## config.mk

```make
export PLATFORM = ihp-sg13g2
export DESIGN_NAME = load_store_unit
export DESIGN_NICKNAME = d
export VERILOG_FILES = /design/src/rtl/riscv_pkg.sv /design/src/rtl/lsu_byte_lane.sv /design/src/rtl/load_store_unit.sv
export SDC_FILE = /design/constraint.sdc
export NUM_CORES = 1
export LEC_CHECK = 0
export BUFFER_PORTS_ARGS = -buffer_cell sg13g2_buf_2
export CAP_MARGIN = 0
export CORE_ASPECT_RATIO = 1.4
export CORE_MARGIN = 24
export CORE_UTILIZATION = 55
export DETAILED_ROUTE_END_ITERATION = 8
export PLACE_DENSITY_LB_ADDON = 0.25
export SLEW_MARGIN = 20
export SYNTH_ARGS = -nofsm -noshare
export SYNTH_HDL_FRONTEND = slang
export SYNTH_SLANG_ARGS = --single-unit
```

## constraint.sdc

```tcl
create_clock -name clk -period 3.6 [get_ports clk]
set_clock_uncertainty 0.2 [all_clocks]
set_input_delay 0.18 -clock clk [delete_from_list [all_inputs] [get_ports clk]]
set_output_delay 0.18 -clock clk [all_outputs]
set_load 0.01 [all_outputs]
```

## src/rtl/riscv_pkg.sv

```systemverilog
// riscv_pkg: shared widths and types for the load/store path (XLEN, data memory depth, sizes, LSU states).
// Revision: 1.0
`default_nettype none

package riscv_pkg;

  localparam int XLEN      = 32;
  localparam int DMEM_SIZE = 1024;
  localparam int AW        = $clog2(DMEM_SIZE);

  typedef enum logic [1:0] {
    MEM_B = 2'b00,
    MEM_H = 2'b01,
    MEM_W = 2'b10
  } mem_size_e;

  typedef enum logic [2:0] {
    LSU_IDLE  = 3'd0,
    LSU_LOAD  = 3'd1,
    LSU_MERGE = 3'd2,
    LSU_WRITE = 3'd3,
    LSU_RESP  = 3'd4
  } lsu_state_e;

  // Anything that is not a byte or half is treated as a word access.
  function automatic logic is_misaligned(input mem_size_e size, input logic [1:0] off);
    case (size)
      MEM_B:   return 1'b0;
      MEM_H:   return off[0];
      default: return off != 2'b00;
    endcase
  endfunction

endpackage

`default_nettype wire

```

## src/rtl/lsu_byte_lane.sv

```systemverilog
// lsu_byte_lane: little-endian lane extract/extend for loads and lane merge for sub-word stores.
// Revision: 1.0
`default_nettype none

module lsu_byte_lane
  import riscv_pkg::*;
(
  input  logic [XLEN-1:0] word,
  input  logic [XLEN-1:0] wdata,
  input  mem_size_e       size,
  input  logic [1:0]      offset,
  input  logic            is_unsigned,
  output logic [XLEN-1:0] load_data,
  output logic [XLEN-1:0] merged
);

  logic [XLEN-1:0] shifted;
  logic [7:0]      byte_sel;
  logic [15:0]     half_sel;

  always_comb begin
    shifted   = word >> {offset, 3'b000};
    byte_sel  = shifted[7:0];
    half_sel  = offset[1] ? word[31:16] : word[15:0];
    load_data = word;
    merged    = word;
    case (size)
      MEM_B: begin
        load_data = {{24{~is_unsigned & byte_sel[7]}}, byte_sel};
        merged[{offset, 3'b000} +: 8] = wdata[7:0];
      end
      MEM_H: begin
        load_data = {{16{~is_unsigned & half_sel[15]}}, half_sel};
        merged[{offset[1], 4'b0000} +: 16] = wdata[15:0];
      end
      default: ;
    endcase
  end

endmodule

`default_nettype wire

```

## src/rtl/load_store_unit.sv

```systemverilog
// load_store_unit: byte-addressed load/store front end for a word-only data memory (RMW for SB/SH).
// Optional LSU_MISALIGN_TRAP_EN: misaligned requests return rsp_err instead of being force-aligned.
`default_nettype none

module load_store_unit
  import riscv_pkg::*;
(
  input  logic            clk,
  input  logic            rst,
  input  logic            req_valid,
  output logic            req_ready,
  input  logic            req_we,
  input  logic [1:0]      req_size,
  input  logic            req_unsigned,
  input  logic [XLEN-1:0] req_addr,
  input  logic [XLEN-1:0] req_wdata,
  output logic            rsp_valid,
  output logic [XLEN-1:0] rsp_rdata,
  output logic            rsp_err,
  output logic [AW-1:0]   data_addr,
  output logic [XLEN-1:0] data_write_data,
  output logic            data_write_enable,
  input  logic [XLEN-1:0] data_read_data
);

  lsu_state_e      state, state_next;
  mem_size_e       size_in, size_q;
  logic [1:0]      off_q, off_in;
  logic            we_q, uns_q, err_q, misal, trap, accept;
  logic [XLEN-1:0] load_q, write_q, lane_load, lane_merged;
  logic            unused_addr_bits;

  assign size_in          = mem_size_e'(req_size);
  assign misal            = is_misaligned(size_in, req_addr[1:0]);
  assign accept           = req_valid && (state == LSU_IDLE);
  assign unused_addr_bits = ^req_addr[XLEN-1:AW+2];

`ifdef LSU_MISALIGN_TRAP_EN
  assign trap    = misal;
  assign off_in  = req_addr[1:0];
  assign rsp_err = (state == LSU_RESP) && err_q;
`else
  assign trap    = 1'b0;
  // Misaligned halves/words are silently snapped down to their natural boundary.
  assign off_in  = (size_in == MEM_B) ? req_addr[1:0] :
                   (size_in == MEM_H) ? {req_addr[1], 1'b0} : 2'b00;
  assign rsp_err = 1'b0;
`endif

  lsu_byte_lane u_lane (
    .word        (data_read_data),
    .wdata       (write_q),
    .size        (size_q),
    .offset      (off_q),
    .is_unsigned (uns_q),
    .load_data   (lane_load),
    .merged      (lane_merged)
  );

  always_ff @(posedge clk or posedge rst) begin
    if (rst) state <= LSU_IDLE;
    else     state <= state_next;
  end

  always_comb begin
    state_next = state;
    case (state)
      LSU_IDLE: begin
        if (req_valid) begin
          if (trap)                 state_next = LSU_RESP;
          else if (!req_we)         state_next = LSU_LOAD;
          else if (size_in == MEM_B ||
                   size_in == MEM_H) state_next = LSU_MERGE;
          else                      state_next = LSU_WRITE;
        end
      end
      LSU_LOAD:  state_next = LSU_RESP;
      LSU_MERGE: state_next = LSU_WRITE;
      LSU_WRITE: state_next = LSU_RESP;
      LSU_RESP:  state_next = LSU_IDLE;
      default:   state_next = LSU_IDLE;
    endcase
  end

  always_ff @(posedge clk or posedge rst) begin
    if (rst) begin
      size_q    <= MEM_B;
      off_q     <= 2'b00;
      we_q      <= 1'b0;
      uns_q     <= 1'b0;
      err_q     <= 1'b0;
      data_addr <= '0;
      load_q    <= '0;
      write_q   <= '0;
    end else if (accept) begin
      size_q    <= size_in;
      off_q     <= off_in;
      we_q      <= req_we;
      uns_q     <= req_unsigned;
      err_q     <= trap;
      data_addr <= req_addr[AW+1:2];
      load_q    <= '0;
      write_q   <= req_wdata;
    end else if (state == LSU_LOAD) begin
      load_q    <= lane_load;
    end else if (state == LSU_MERGE) begin
      write_q   <= lane_merged;
    end
  end

  assign req_ready         = (state == LSU_IDLE);
  assign rsp_valid         = (state == LSU_RESP);
  assign rsp_rdata         = (state == LSU_RESP && !we_q) ? load_q : '0;
  assign data_write_data   = write_q;
  assign data_write_enable = (state == LSU_WRITE);

endmodule

`default_nettype wire

```

# Word-level counts from Yosys, hierarchy flattened
# Index checks and enable logic that the tools add are counted.
word_totals:
  register_bits: 83
  in_bits: 103
  output_inout_bits: 78
  wordCells: 54
op_classes:
  add_sub_neg: 2
  n_eq_ne: 8
  n_shift: 5
  n_mux: 17
  bitwise_logic: 3
  reduce_logical: 11
ops:
  columns: ["op", "count"]
  rows:
  - ["2-to-1 mux 32 bit", 6]
  - ["one-hot mux 32 bit (2 select lines)", 2]
  - ["bitwise mux 32 bit", 2]
  - ["variable shift 16 x 7 -> 32 bit, first input constant", 1]
  - ["variable shift 8 x 7 -> 32 bit, first input constant", 1]
  - ["indexed part select 16 x 7 -> 32 bit", 1]
  - ["indexed part select 8 x 7 -> 32 bit", 1]
  - ["right shift 32 x 5 -> 8 bit", 1]
  - ["2-to-1 mux 16 bit", 1]
  - ["negator 5 -> 7 bit", 2]
  - ["one-hot mux 3 bit (3 select lines)", 1]
  - ["== test 3 x 2 -> 1 bit, second input constant", 2]
  - ["2-to-1 mux 2 bit", 3]
  - ["== test 2 x 1 -> 1 bit, second input constant", 2]
  - ["logical NOT 2 bit", 2]
  - ["!= test 2 bit, second input constant", 2]
  - ["nonzero test 2 bit", 2]
  - ["== test 3 x 1 -> 1 bit, second input constant", 1]
  - ["== test 3 bit, second input constant", 1]
  - ["logical NOT 3 bit", 1]
  - ["2-to-1 mux 3 bit", 1]
  - ["AND 1 bit", 2]
  - ["logical AND 1 bit", 2]
  - ["AND reduction 2 bit", 1]
  - ["5 further kinds", 5]

# Depth between registers and ports, before layout
# Gate-level depths: netlist of run 1.
depth:
  word_depth: 7
  ltp_mapped: 9
  mapped_depth_nobuf: 5

# Cells and area by module
# From an unflattened synthesis of run 1, not the netlist that was laid out.
hier_totals:
  cells_unflattened: 677
  area_unflattened_um2: 9886.4
by_module_without_submodules:
  columns: ["mod", "instances", "cells_each", "area_per_inst_um2", "seq_area_each_um2"]
  rows:
  - ["load_store_unit", 1, 457, 7527.3, 4066.1]
  - ["lsu_byte_lane", 1, 220, 2359.1, 0.0]

# Worst setup path before layout of run 1
# Ideal clock, no wire load.
synth_timing:
  path_type: "register -> register"
  from: "register off_q[1]"
  to: "register write_q[16], in the netlist data_write_data[16]"
  setup_time_ns: 0.125
  arrival_time_ns: 0.929
  path_slack_ns: 2.346
  stages_incl_launch_ff: 7
  period_less_slack_ns: 1.254
  cell_sequence: "dfrbpq_1 > buf_8 > nor2b_1 > buf_1 > mux2_1 > a221oi_1 > o21ai_1"
synth_via:
  elab_chain_len: 7
synth_rtl:
  columns: ["item", "line", "rtl"]
  rows:
  - ["start, declared", "load_store_unit.sv:28", "logic [1:0] off_q, off_in;"]
  - ["start signal, assigned", "load_store_unit.sv:97", "off_q <= off_in;"]
  - ["negator 5 -> 7 bit, on equally long branches", "lsu_byte_lane.sv:34, lsu_byte_lane.sv:30", null]
  - ["indexed part select 16 x 7 -> 32 bit, or another cell as far along", "lsu_byte_lane.sv:34", "merged[{offset[1], 4'b0000} +: 16] = wdata[15:0];"]
  - ["bitwise mux 32 bit, on equally long branches", "lsu_byte_lane.sv:34, lsu_byte_lane.sv:30", null]
  - ["one-hot mux 32 bit (2 select lines) *", "lsu_byte_lane.sv:27", "case (size)"]
  - ["2-to-1 mux 32 bit *", "load_store_unit.sv:106", "end else if (state == LSU_MERGE) begin"]
  - ["2-to-1 mux 32 bit *", "load_store_unit.sv:104", "end else if (state == LSU_LOAD) begin"]
  - ["2-to-1 mux 32 bit *", "load_store_unit.sv:95", "end else if (accept) begin"]
  - ["end signal, assigned", "load_store_unit.sv:103", "write_q <= req_wdata;"]
  - ["end signal, assigned", "load_store_unit.sv:107", "write_q <= lane_merged;"]
  - ["end, declared", "load_store_unit.sv:30", "logic [XLEN-1:0] load_q, write_q, lane_load, lane_merged;"]
# Mark *: on every way between the ends. The rest lies on a longest branch, timed or not. The select of a mux whose other input is x is not followed.
# A chain may end at the register's enable or synchronous reset.

# Final worst setup path of run 1
layout_timing:
  from: "register state[1]"
  to: "output port rsp_rdata[24]"
layout_via:
  elab_chain_len: 3
layout_rtl:
  columns: ["item", "line", "rtl"]
  rows:
  - ["start, declared", "load_store_unit.sv:26", "lsu_state_e state, state_next;"]
  - ["start signal, assigned", "load_store_unit.sv:62", "else state <= state_next;"]
  - ["== test 3 bit", "load_store_unit.sv:113", "assign rsp_rdata = (state == LSU_RESP && !we_q) ? load_q : '0;"]
  - ["logical AND 1 bit", "load_store_unit.sv:113", null]
  - ["2-to-1 mux 32 bit", "load_store_unit.sv:113", null]
  - ["end, declared", "load_store_unit.sv:18", "output logic [XLEN-1:0] rsp_rdata,"]
# Every way passes these cells.

==> results of run 1 <==
metrics by stage:
step / util, % / worst slack, ns / total power [mW]
global placement: 64.5 / 1.71 / 4.14
detailed placement: 64.5 / 1.66 / 4.23
global route: 76.8 / 1.24 / 5.60
finish: 76.8 / 1.44 / 5.32
CTS: 76.8 / 1.41 / 5.28
floorplan: - / 1.57 / 3.60
power by group:
part           switching (mW)  internal [mW]
logic                    1.27          0.950
clock network           0.311          0.676
registers               0.233           1.88
synth_stat cells (16+ instances only):
cell | n | area, µm²
a221oi_1 | 40 | 581
buf_1 | 32 | 232
nor2b_1 | 28 | 254
a21oi_1 | 16 | 145
o21ai_1 | 113 | 1030
dfrbpq_1 | 83 | 4070
a22oi_1 | 17 | 184
buf_2 | 30 | 272
nand2_1 | 97 | 704
and2_1 | 52 | 472
mux2_1 | 54 | 980
a21o_1 | 34 | 432
metal layers:
metal / routed length, µm / up-vias / global-route usage [%]
Metal5: 1 / - / 0
Metal1: - / 2950 / -
Metal2: 15700 / 2911 / 33.0
Metal4: 2330 / 2 / 0.690
Metal3: 12000 / 337 / 16.2
state kept, by name, indices dropped and copies added (netlist names):
| register | cells |
|---|---|
| data_addr | 10 |
| off_q | 2 |
| data_write_data | 32 |
| load_q | 32 |
| uns_q | 1 |
| state | 3 |
| we_q | 1 |
| size_q | 2 |
critical path, stage by stage, from the launching register on:
cell      delay, ns
dfrbpq_1       0.24
nor3_1         0.16
nor2b_1        0.34
buf_1          0.21
buf_1          0.16
buf_1          0.16
and2_1         0.12
buf_2          0.09
cell type report:
type / count / share of cell area [%]
Sequential cell: 83 / 29.9
Clock inverter: 13 / 0.520
Clock buffer: 17 / 5.51
Inverter: 10 / 0.440
Multi-Input combinational cell: 493 / 38.4
Timing Repair Buffer: 328 / 25.2
Tie cell: 1 / 0.0534
placed cells by master (no fill, tap or decap):
| cell | instances |
|---|---|
| nor3_1 | 3 |
| a21oi_2 | 2 |
| or3_1 | 1 |
| dfrbpq_1 | 83 |
| buf_8 | 1 |
| nor2b_1 | 28 |
| buf_16 | 16 |
| mux2_1 | 54 |
| nor4_1 | 1 |
| a21o_1 | 34 |
| dlygate4sd3_1 | 83 |
| nand2_1 | 97 |
| nor2_2 | 1 |
| a22oi_1 | 17 |
| inv_1 | 22 |
| tielo | 1 |
| buf_1 | 86 |
| inv_4 | 1 |
| nor2_1 | 9 |
| mux4_1 | 1 |
| nand2b_1 | 6 |
| a221oi_1 | 40 |
| or2_1 | 8 |
| a21oi_1 | 16 |
| nand2_2 | 1 |
| nand3b_1 | 7 |
| o21ai_1 | 113 |
| and2_1 | 52 |
| buf_2 | 159 |
| nor3_2 | 1 |
| nor2b_2 | 1 |
path summary, 6_finish.rpt:
kind,from,to,slack (ns),cells past startpoint
max,state[1]$_DFFE_PP0P_,rsp_rdata[24],1.44,7
min,data_write_data[21]$_DFFE_PP0P_,data_write_data[21]$_DFFE_PP0P_,0.08,2
max reg2reg,off_q[1]$_DFFE_PP0P_,data_write_data[16]$_DFFE_PP0P_,1.65,6
min reg2reg,data_write_data[21]$_DFFE_PP0P_,data_write_data[21]$_DFFE_PP0P_,0.08,2
max in group asynchronous,rst,data_write_data[13]$_DFFE_PP0P_,1.89,7
min in group asynchronous,rst,data_addr[2]$_DFFE_PP0P_,0.37,3
kinds of logic after synthesis:
| family | Yosys count | share of synthesized area, % |
|---|---|---|
| buf+inv | 85 | 7.91 |
| mux | 55 | 10.1 |
| simple gates | 216 | 17.9 |
| other cells | 1 | 0.0719 |
| compound gates | 222 | 23.7 |
| flops | 83 | 40.3 |
==> results.cfg, run 1 <==
[outcome]
outcome = complete, but fails checks
violations = fanout limit

[sta]
relSlewSlack_pct = 80.0
setup_tns_ns = 0
setup_viol = 0
hold_viol = 0
tightest_slew_ns = 0.502
period_minus_slack_ns = 2.16
finalMaxSlewViolations = 0
max_freq_mhz = 463
hold-worst-slack_ns = 0.0838
grt_setup_unrepaired = false
drv_fanout = 1
finalCritPeriodShare_pct = 60.0

[die]
die_h_um = 208
die_w_um = 163
dieArea_um2 = 33900
boundaryPins = 181
core_area_um2 = 17700
num_rows = 41
tap_cells = 0
start_util_pct = 57.0

[cells_and_area]
fill_cells = 736
multi_input_area_um2 = 5230
design_area_um2 = 13600
n_antenna_cell = 0
drive_gt1_share_pct = 19.4
area_growth_pct = 34.7
seq_area_um2 = 4070
instances_no_fill = 945
final_nets = 1037

[power_and_ir_drop]
p_per_area_nw_per_um2 = 391
leakagePower_nw = 381
ir_drop_mv = 4.61

[clock_tree]
clk_path_buf_depth = 2
cts_resized = 0
clock_sink_count = 83
htree_levels = 4
insertion_delay_ns = 0.30
cts_root_buf = buf_8
cts_tree = done
numCtsBuffers = 17
hold_buffers = 83
cts_setup_buffers = 0
path_clk_slew_ns = 0.03

[global_routing]
overflow = 0
track_usage_pct = 11.9
antenna_found_initial = 0
grt_pass1_wl_um = 44800
first_global_vias = 6047
grt_start_max_net_pins = 17

[route]
drt_first_pass_iters = 5
routed_wl_um = 30000
post-route-drc-count = 0
wl_per_cell_um = 31.7
ant_nets = 0
via_count = 6200
via_per_inst = 6.56
drt-initial-drc-count = 497

[place]
gp_congestion = 0.585
place_area_um2 = 11400
dp_cells = 832
dpl.hpwl_um = 22800
io_buffers = 159

[yosys]
ys_types = 30
syn_inst = 662
ys.flop_type = dfrbpq_1
synth-seq-cells = 83
yosys_warnings = 1
netlist_area_um2 = 10100
syn_avg_cell_area_um2 = 15.3
syn-num-nets = 765
ys_seq_area_share_pct = 40.3

[setup_path]
crit_arrival_ns = 1.78
path_class = register to output pin
start_kind = register
endpoint_kind = output pin
cp_max_fo = 8
cp.required_ns = 3.22

[worst_hold_path]
hold_path.class = register to register

[job]
drv_cap = 0
Note: power is estimated with default switching activity, not from simulation.
==> run 2, diff against run 1 <==
Settings changed: CORE_UTILIZATION 55 to 49.
Clock period 3.6 ns to 1.9 ns, I/O delays scaled along.
==> results.cfg, run 2 (synthesis results as in run 1) <==
[sta]
period_minus_slack_ns = 1.85
hold-worst-slack_ns = 0.0473
drv_fanout = 1
hold_viol = 0
setup_tns_ns = 0
relSlewSlack_pct = 81.6
finalCritPeriodShare_pct = 97.3
tightest_slew_ns = 0.461
setup_viol = 0
fin_ws_ns = 0.0514
max_freq_mhz = 541
finalMaxSlewViolations = 0

[job]
drv_cap = 0

[global_routing]
first_global_vias = 5961
overflow = 0
antenna_found_initial = 0
grt_pass1_wl_um = 44900
track_usage_pct = 10.9
grt_start_max_net_pins = 17

[power_and_ir_drop]
p_per_area_nw_per_um2 = 744
internal_power_mw = 6.82
leakagePower_nw = 509
power_frac_comb_pct = 42.4
ir_drop_mv = 13.0
switching_share_pct = 33.7
p_sw_mw = 3.47
pwr-share-clk_pct = 18.3
seqPwrFrac_pct = 39.4

[clock_tree]
numCtsBuffers = 17
cts_root_buf = buf_8
clock_sink_count = 83
cts_tree = done
clk_path_buf_depth = 2
path_clk_slew_ns = 0.03
insertion_delay_ns = 0.30
htree_levels = 4

[route]
post-route-drc-count = 0
routed_wl_um = 30200
drt-initial-drc-count = 427
wl_metal3_um = 12200
ant_nets = 0
metal4_length_um = 1980
via_count = 6168
drt_first_pass_iters = 4
wl_per_cell_um = 31.3
wl_metal2_um = 16000
via_per_inst = 6.40

[place]
io_buffers = 159
gp_congestion = 0.574
dpl.hpwl_um = 23300
pre_cts_slack_ns = 0.255

[cells_and_area]
final_common_cell = buf_2
area_growth_pct = 36.9
n_antenna_cell = 0
final_nets = 1055
drive_gt1_share_pct = 20.5
final_cell_mix = buf_2, o21ai_1, nand2_1, buf_1, dlygate4sd3_1

[worst_hold_path]
hold_path.class = input port to register

[die]
tap_cells = 0
dieArea_um2 = 36900
boundaryPins = 181
core_area_um2 = 20100
num_rows = 44
die_w_um = 169
start_util_pct = 50.2
die_h_um = 218

[setup_path]
path_class = register to register
start_kind = register
endpoint_kind = register
crit_arrival_ns = 1.83
cp.required_ns = 1.88
cp_max_fo = 8

[outcome]
outcome = complete, but fails checks
violations = fanout limit
run 2: timing repair:
| action | CTS | global route |
|---|---|---|
| hold buffers | 88 | 0 |
| setup endpoints to repair | 0 | 6 |
| setup buffers | 0 | 6 |
| gates resized for setup | 0 | 7 |
| endpoints found under the hold margin | 83 | 0 |
run 2: worst max-delay path: stages (launching register included):
cell           delay [ns]
dfrbpq_1             0.26
nor2_1               0.37
mux2_1               0.24
a221oi_1             0.15
o21ai_1              0.11
dlygate4sd3_1        0.40
run 2: worst paths after layout:
check | startpoint | endpoint | slack [ns] | cells past startpoint
worst max-delay path | off_q[0]$_DFFE_PP0P_ | data_write_data[5]$_DFFE_PP0P_ | 0.05 | 5
worst min-delay path | req_valid | load_q[1]$_DFFE_PP0P_ | 0.05 | 4
worst max register to register | off_q[0]$_DFFE_PP0P_ | data_write_data[5]$_DFFE_PP0P_ | 0.05 | 5
worst min register to register | data_write_data[26]$_DFFE_PP0P_ | data_write_data[26]$_DFFE_PP0P_ | 0.08 | 2
max in group asynchronous | rst | load_q[26]$_DFFE_PP0P_ | 0.71 | 5
min in group asynchronous | rst | data_write_data[30]$_DFFE_PP0P_ | 0.27 | 3
run 2: layout make-up:
class	count	area, µm²
clock buffers	17	749
clock inverters	13	70.8
fillers	979	6290
inverters	10	61.7
multi-input cells	493	5240
flip-flops and latches	83	4070
tie cells	1	7.26
repair buffers	346	3640
run 2: metal layers:
metal	global-route usage, %	part of all wire [%]
Metal3	15.3	40
Metal2	29.5	53
Metal4	0.469	6.6
Metal5	0	0.060
run 2: through the flow:
| step | cell area [µm²] | std cells | util [%] | power, mW |
|---|---|---|---|---|
| global placement | 11500 | 839 | 57.2 | 7.95 |
| global route | 13800 | 963 | 68.7 | 10.9 |
| finish | 13800 | 963 | 68.7 | 10.3 |
| floorplan | 10100 | 662 | - | 6.81 |
| detailed placement | 11500 | 839 | 57.2 | 8.09 |
| CTS | 13800 | 957 | 68.4 | 10.2 |
run 2: power by group through the flow:
stage	Sequential (mW)	Clock, mW	Combinational [mW]
3_5_place_dp	4.06	0	4.04
5_1_grt	4.12	1.99	4.76
4_1_cts	4.04	1.89	4.27
6_report	4.05	1.88	4.36
3_3_place_gp	4.03	0	3.92
2_1_floorplan	3.88	0	2.93
==> run 3, diff against run 2 <==
Settings changed: CTS_CLUSTER_DIAMETER from default to 80, SETUP_SLACK_MARGIN from default to 0.2, SLEW_MARGIN 20 to default.
==> results.cfg, run 3 (synthesis results as in run 1) <==
[place]
dpl.hpwl_um = 23300
io_buffers = 159
pre_cts_slack_ns = 0.255
gp_congestion = 0.574

[route]
post-route-drc-count = 0
drt_first_pass_iters = 4
via_per_inst = 6.43
wl_per_cell_um = 31.4
via_count = 6112
routed_wl_um = 29900
ant_nets = 0
drt-initial-drc-count = 450

[sta]
drv_fanout = 1
setup_tns_ns = 0
finalCritPeriodShare_pct = 83.8
period_minus_slack_ns = 1.59
grt_setup_unrepaired = false
fin_ws_ns = 0.308
max_freq_mhz = 628
setup_viol = 0
relSlewSlack_pct = 82.1
hold_viol = 0
finalMaxSlewViolations = 0
tightest_slew_ns = 0.448

[global_routing]
grtUsagemetal4_pct = 0.469
grt_pass1_wl_um = 44700
use_metal3_pct = 15.3
first_global_vias = 5951
grt_start_max_net_pins = 17
track_usage_pct = 10.8
antenna_found_initial = 0
busiest_layer = Metal2
grt_util_metal2_pct = 29.1
overflow = 0

[worst_hold_path]
hold_path.class = input port to register
whs_path_depth = 4

[setup_path]
start_kind = register
r2r_slack_ns = 0.31
reg2regPathDepth = 5
crit_arrival_ns = 1.54
cp_max_fo = 8
path_class = register to register
cp.required_ns = 1.84
endpoint_kind = register

[cells_and_area]
area_growth_pct = 35.5
n_antenna_cell = 0
fill_cells = 986
final_common_cell = buf_2
final_cell_mix = buf_2, o21ai_1, nand2_1, buf_1, dfrbpq_1
final_nets = 1043
drive_gt1_share_pct = 20.5

[job]
drv_cap = 0

[power_and_ir_drop]
pwr-share-clk_pct = 18.5
seqPwrFrac_pct = 39.9
ir_drop_mv = 14.9
switching_share_pct = 34.0
p_sw_mw = 3.45
internal_power_mw = 6.70
p_total_mw = 10.2
p_per_area_nw_per_um2 = 742
leakagePower_nw = 515
power_frac_comb_pct = 41.6

[die]
die_w_um = 169
core_area_um2 = 20100
start_util_pct = 50.2
num_rows = 44
tap_cells = 0
die_h_um = 218
boundaryPins = 181
dieArea_um2 = 36900

[clock_tree]
cts_setup_buffers = 0
numCtsBuffers = 17
clock_sink_count = 83
cts_tree = done
path_clk_slew_ns = 0.03
htree_levels = 4
insertion_delay_ns = 0.30
cts_root_buf = buf_8
clk_path_buf_depth = 2

[outcome]
violations = fanout limit
outcome = complete, but fails checks
## run 3: critical path, cell delays in order (launching register included)
cell,delay (ns)
dfrbpq_1,0.25
nor2_1,0.36
buf_8,0.18
buf_1,0.16
a221oi_1,0.12
o21ai_1,0.17
## run 3: area by class of cell
type | count | area [µm²] | area share [%]
clock buffers | 17 | 749 | 5.47
flip-flops and latches | 83 | 4070 | 29.7
clock inverters | 13 | 70.8 | 0.517
repair buffers | 334 | 3490 | 25.5
multi-input cells | 493 | 5240 | 38.3
inverters | 10 | 61.7 | 0.451
tie cells | 1 | 7.26 | 0.0530
## run 3: power by group through the flow
stage	registers, mW	clock network [mW]	logic, mW
final	4.05	1.87	4.23
after global placement	4.03	0	3.92
after detailed placement	4.06	0	4.04
after CTS	4.04	1.89	4.17
after global routing	4.12	1.99	4.62
after floorplan	3.88	0	2.93
## run 3: metrics by stage
step	instance area [µm²]	util (%)	cells	hold slack [ns]
finish	13700	68.0	951	0.0457
floorplan	10100	-	662	0.00390
detailed placement	11500	57.2	839	0.0786
CTS	13700	67.9	951	0.0215
global placement	11500	57.2	839	0.0705
global route	13700	68.0	951	0.0204
## run 3: worst paths after layout
kind	endpoint	startpoint
worst max-delay path	data_write_data[2]$_DFFE_PP0P_	size_q[1]$_DFFE_PP0P_
worst min-delay path	load_q[1]$_DFFE_PP0P_	req_valid
worst max register to register	data_write_data[2]$_DFFE_PP0P_	size_q[1]$_DFFE_PP0P_
worst min register to register	data_write_data[26]$_DFFE_PP0P_	data_write_data[26]$_DFFE_PP0P_
max in group asynchronous	data_write_data[28]$_DFFE_PP0P_	rst
min in group asynchronous	data_write_data[30]$_DFFE_PP0P_	rst
## run 3: metal layers
| metal | part of all wire, % | wire length [µm] |
|---|---|---|
| Metal2 | 53 | 15900 |
| Metal3 | 41 | 12200 |
| Metal4 | 6.1 | 1810 |
| Metal5 | 0 | 0 |
## run 3: timing repair
action	CTS	global route
endpoints found under the hold margin	83	0
hold buffers	82	0
setup endpoints to repair	0	34
resized for setup	0	5
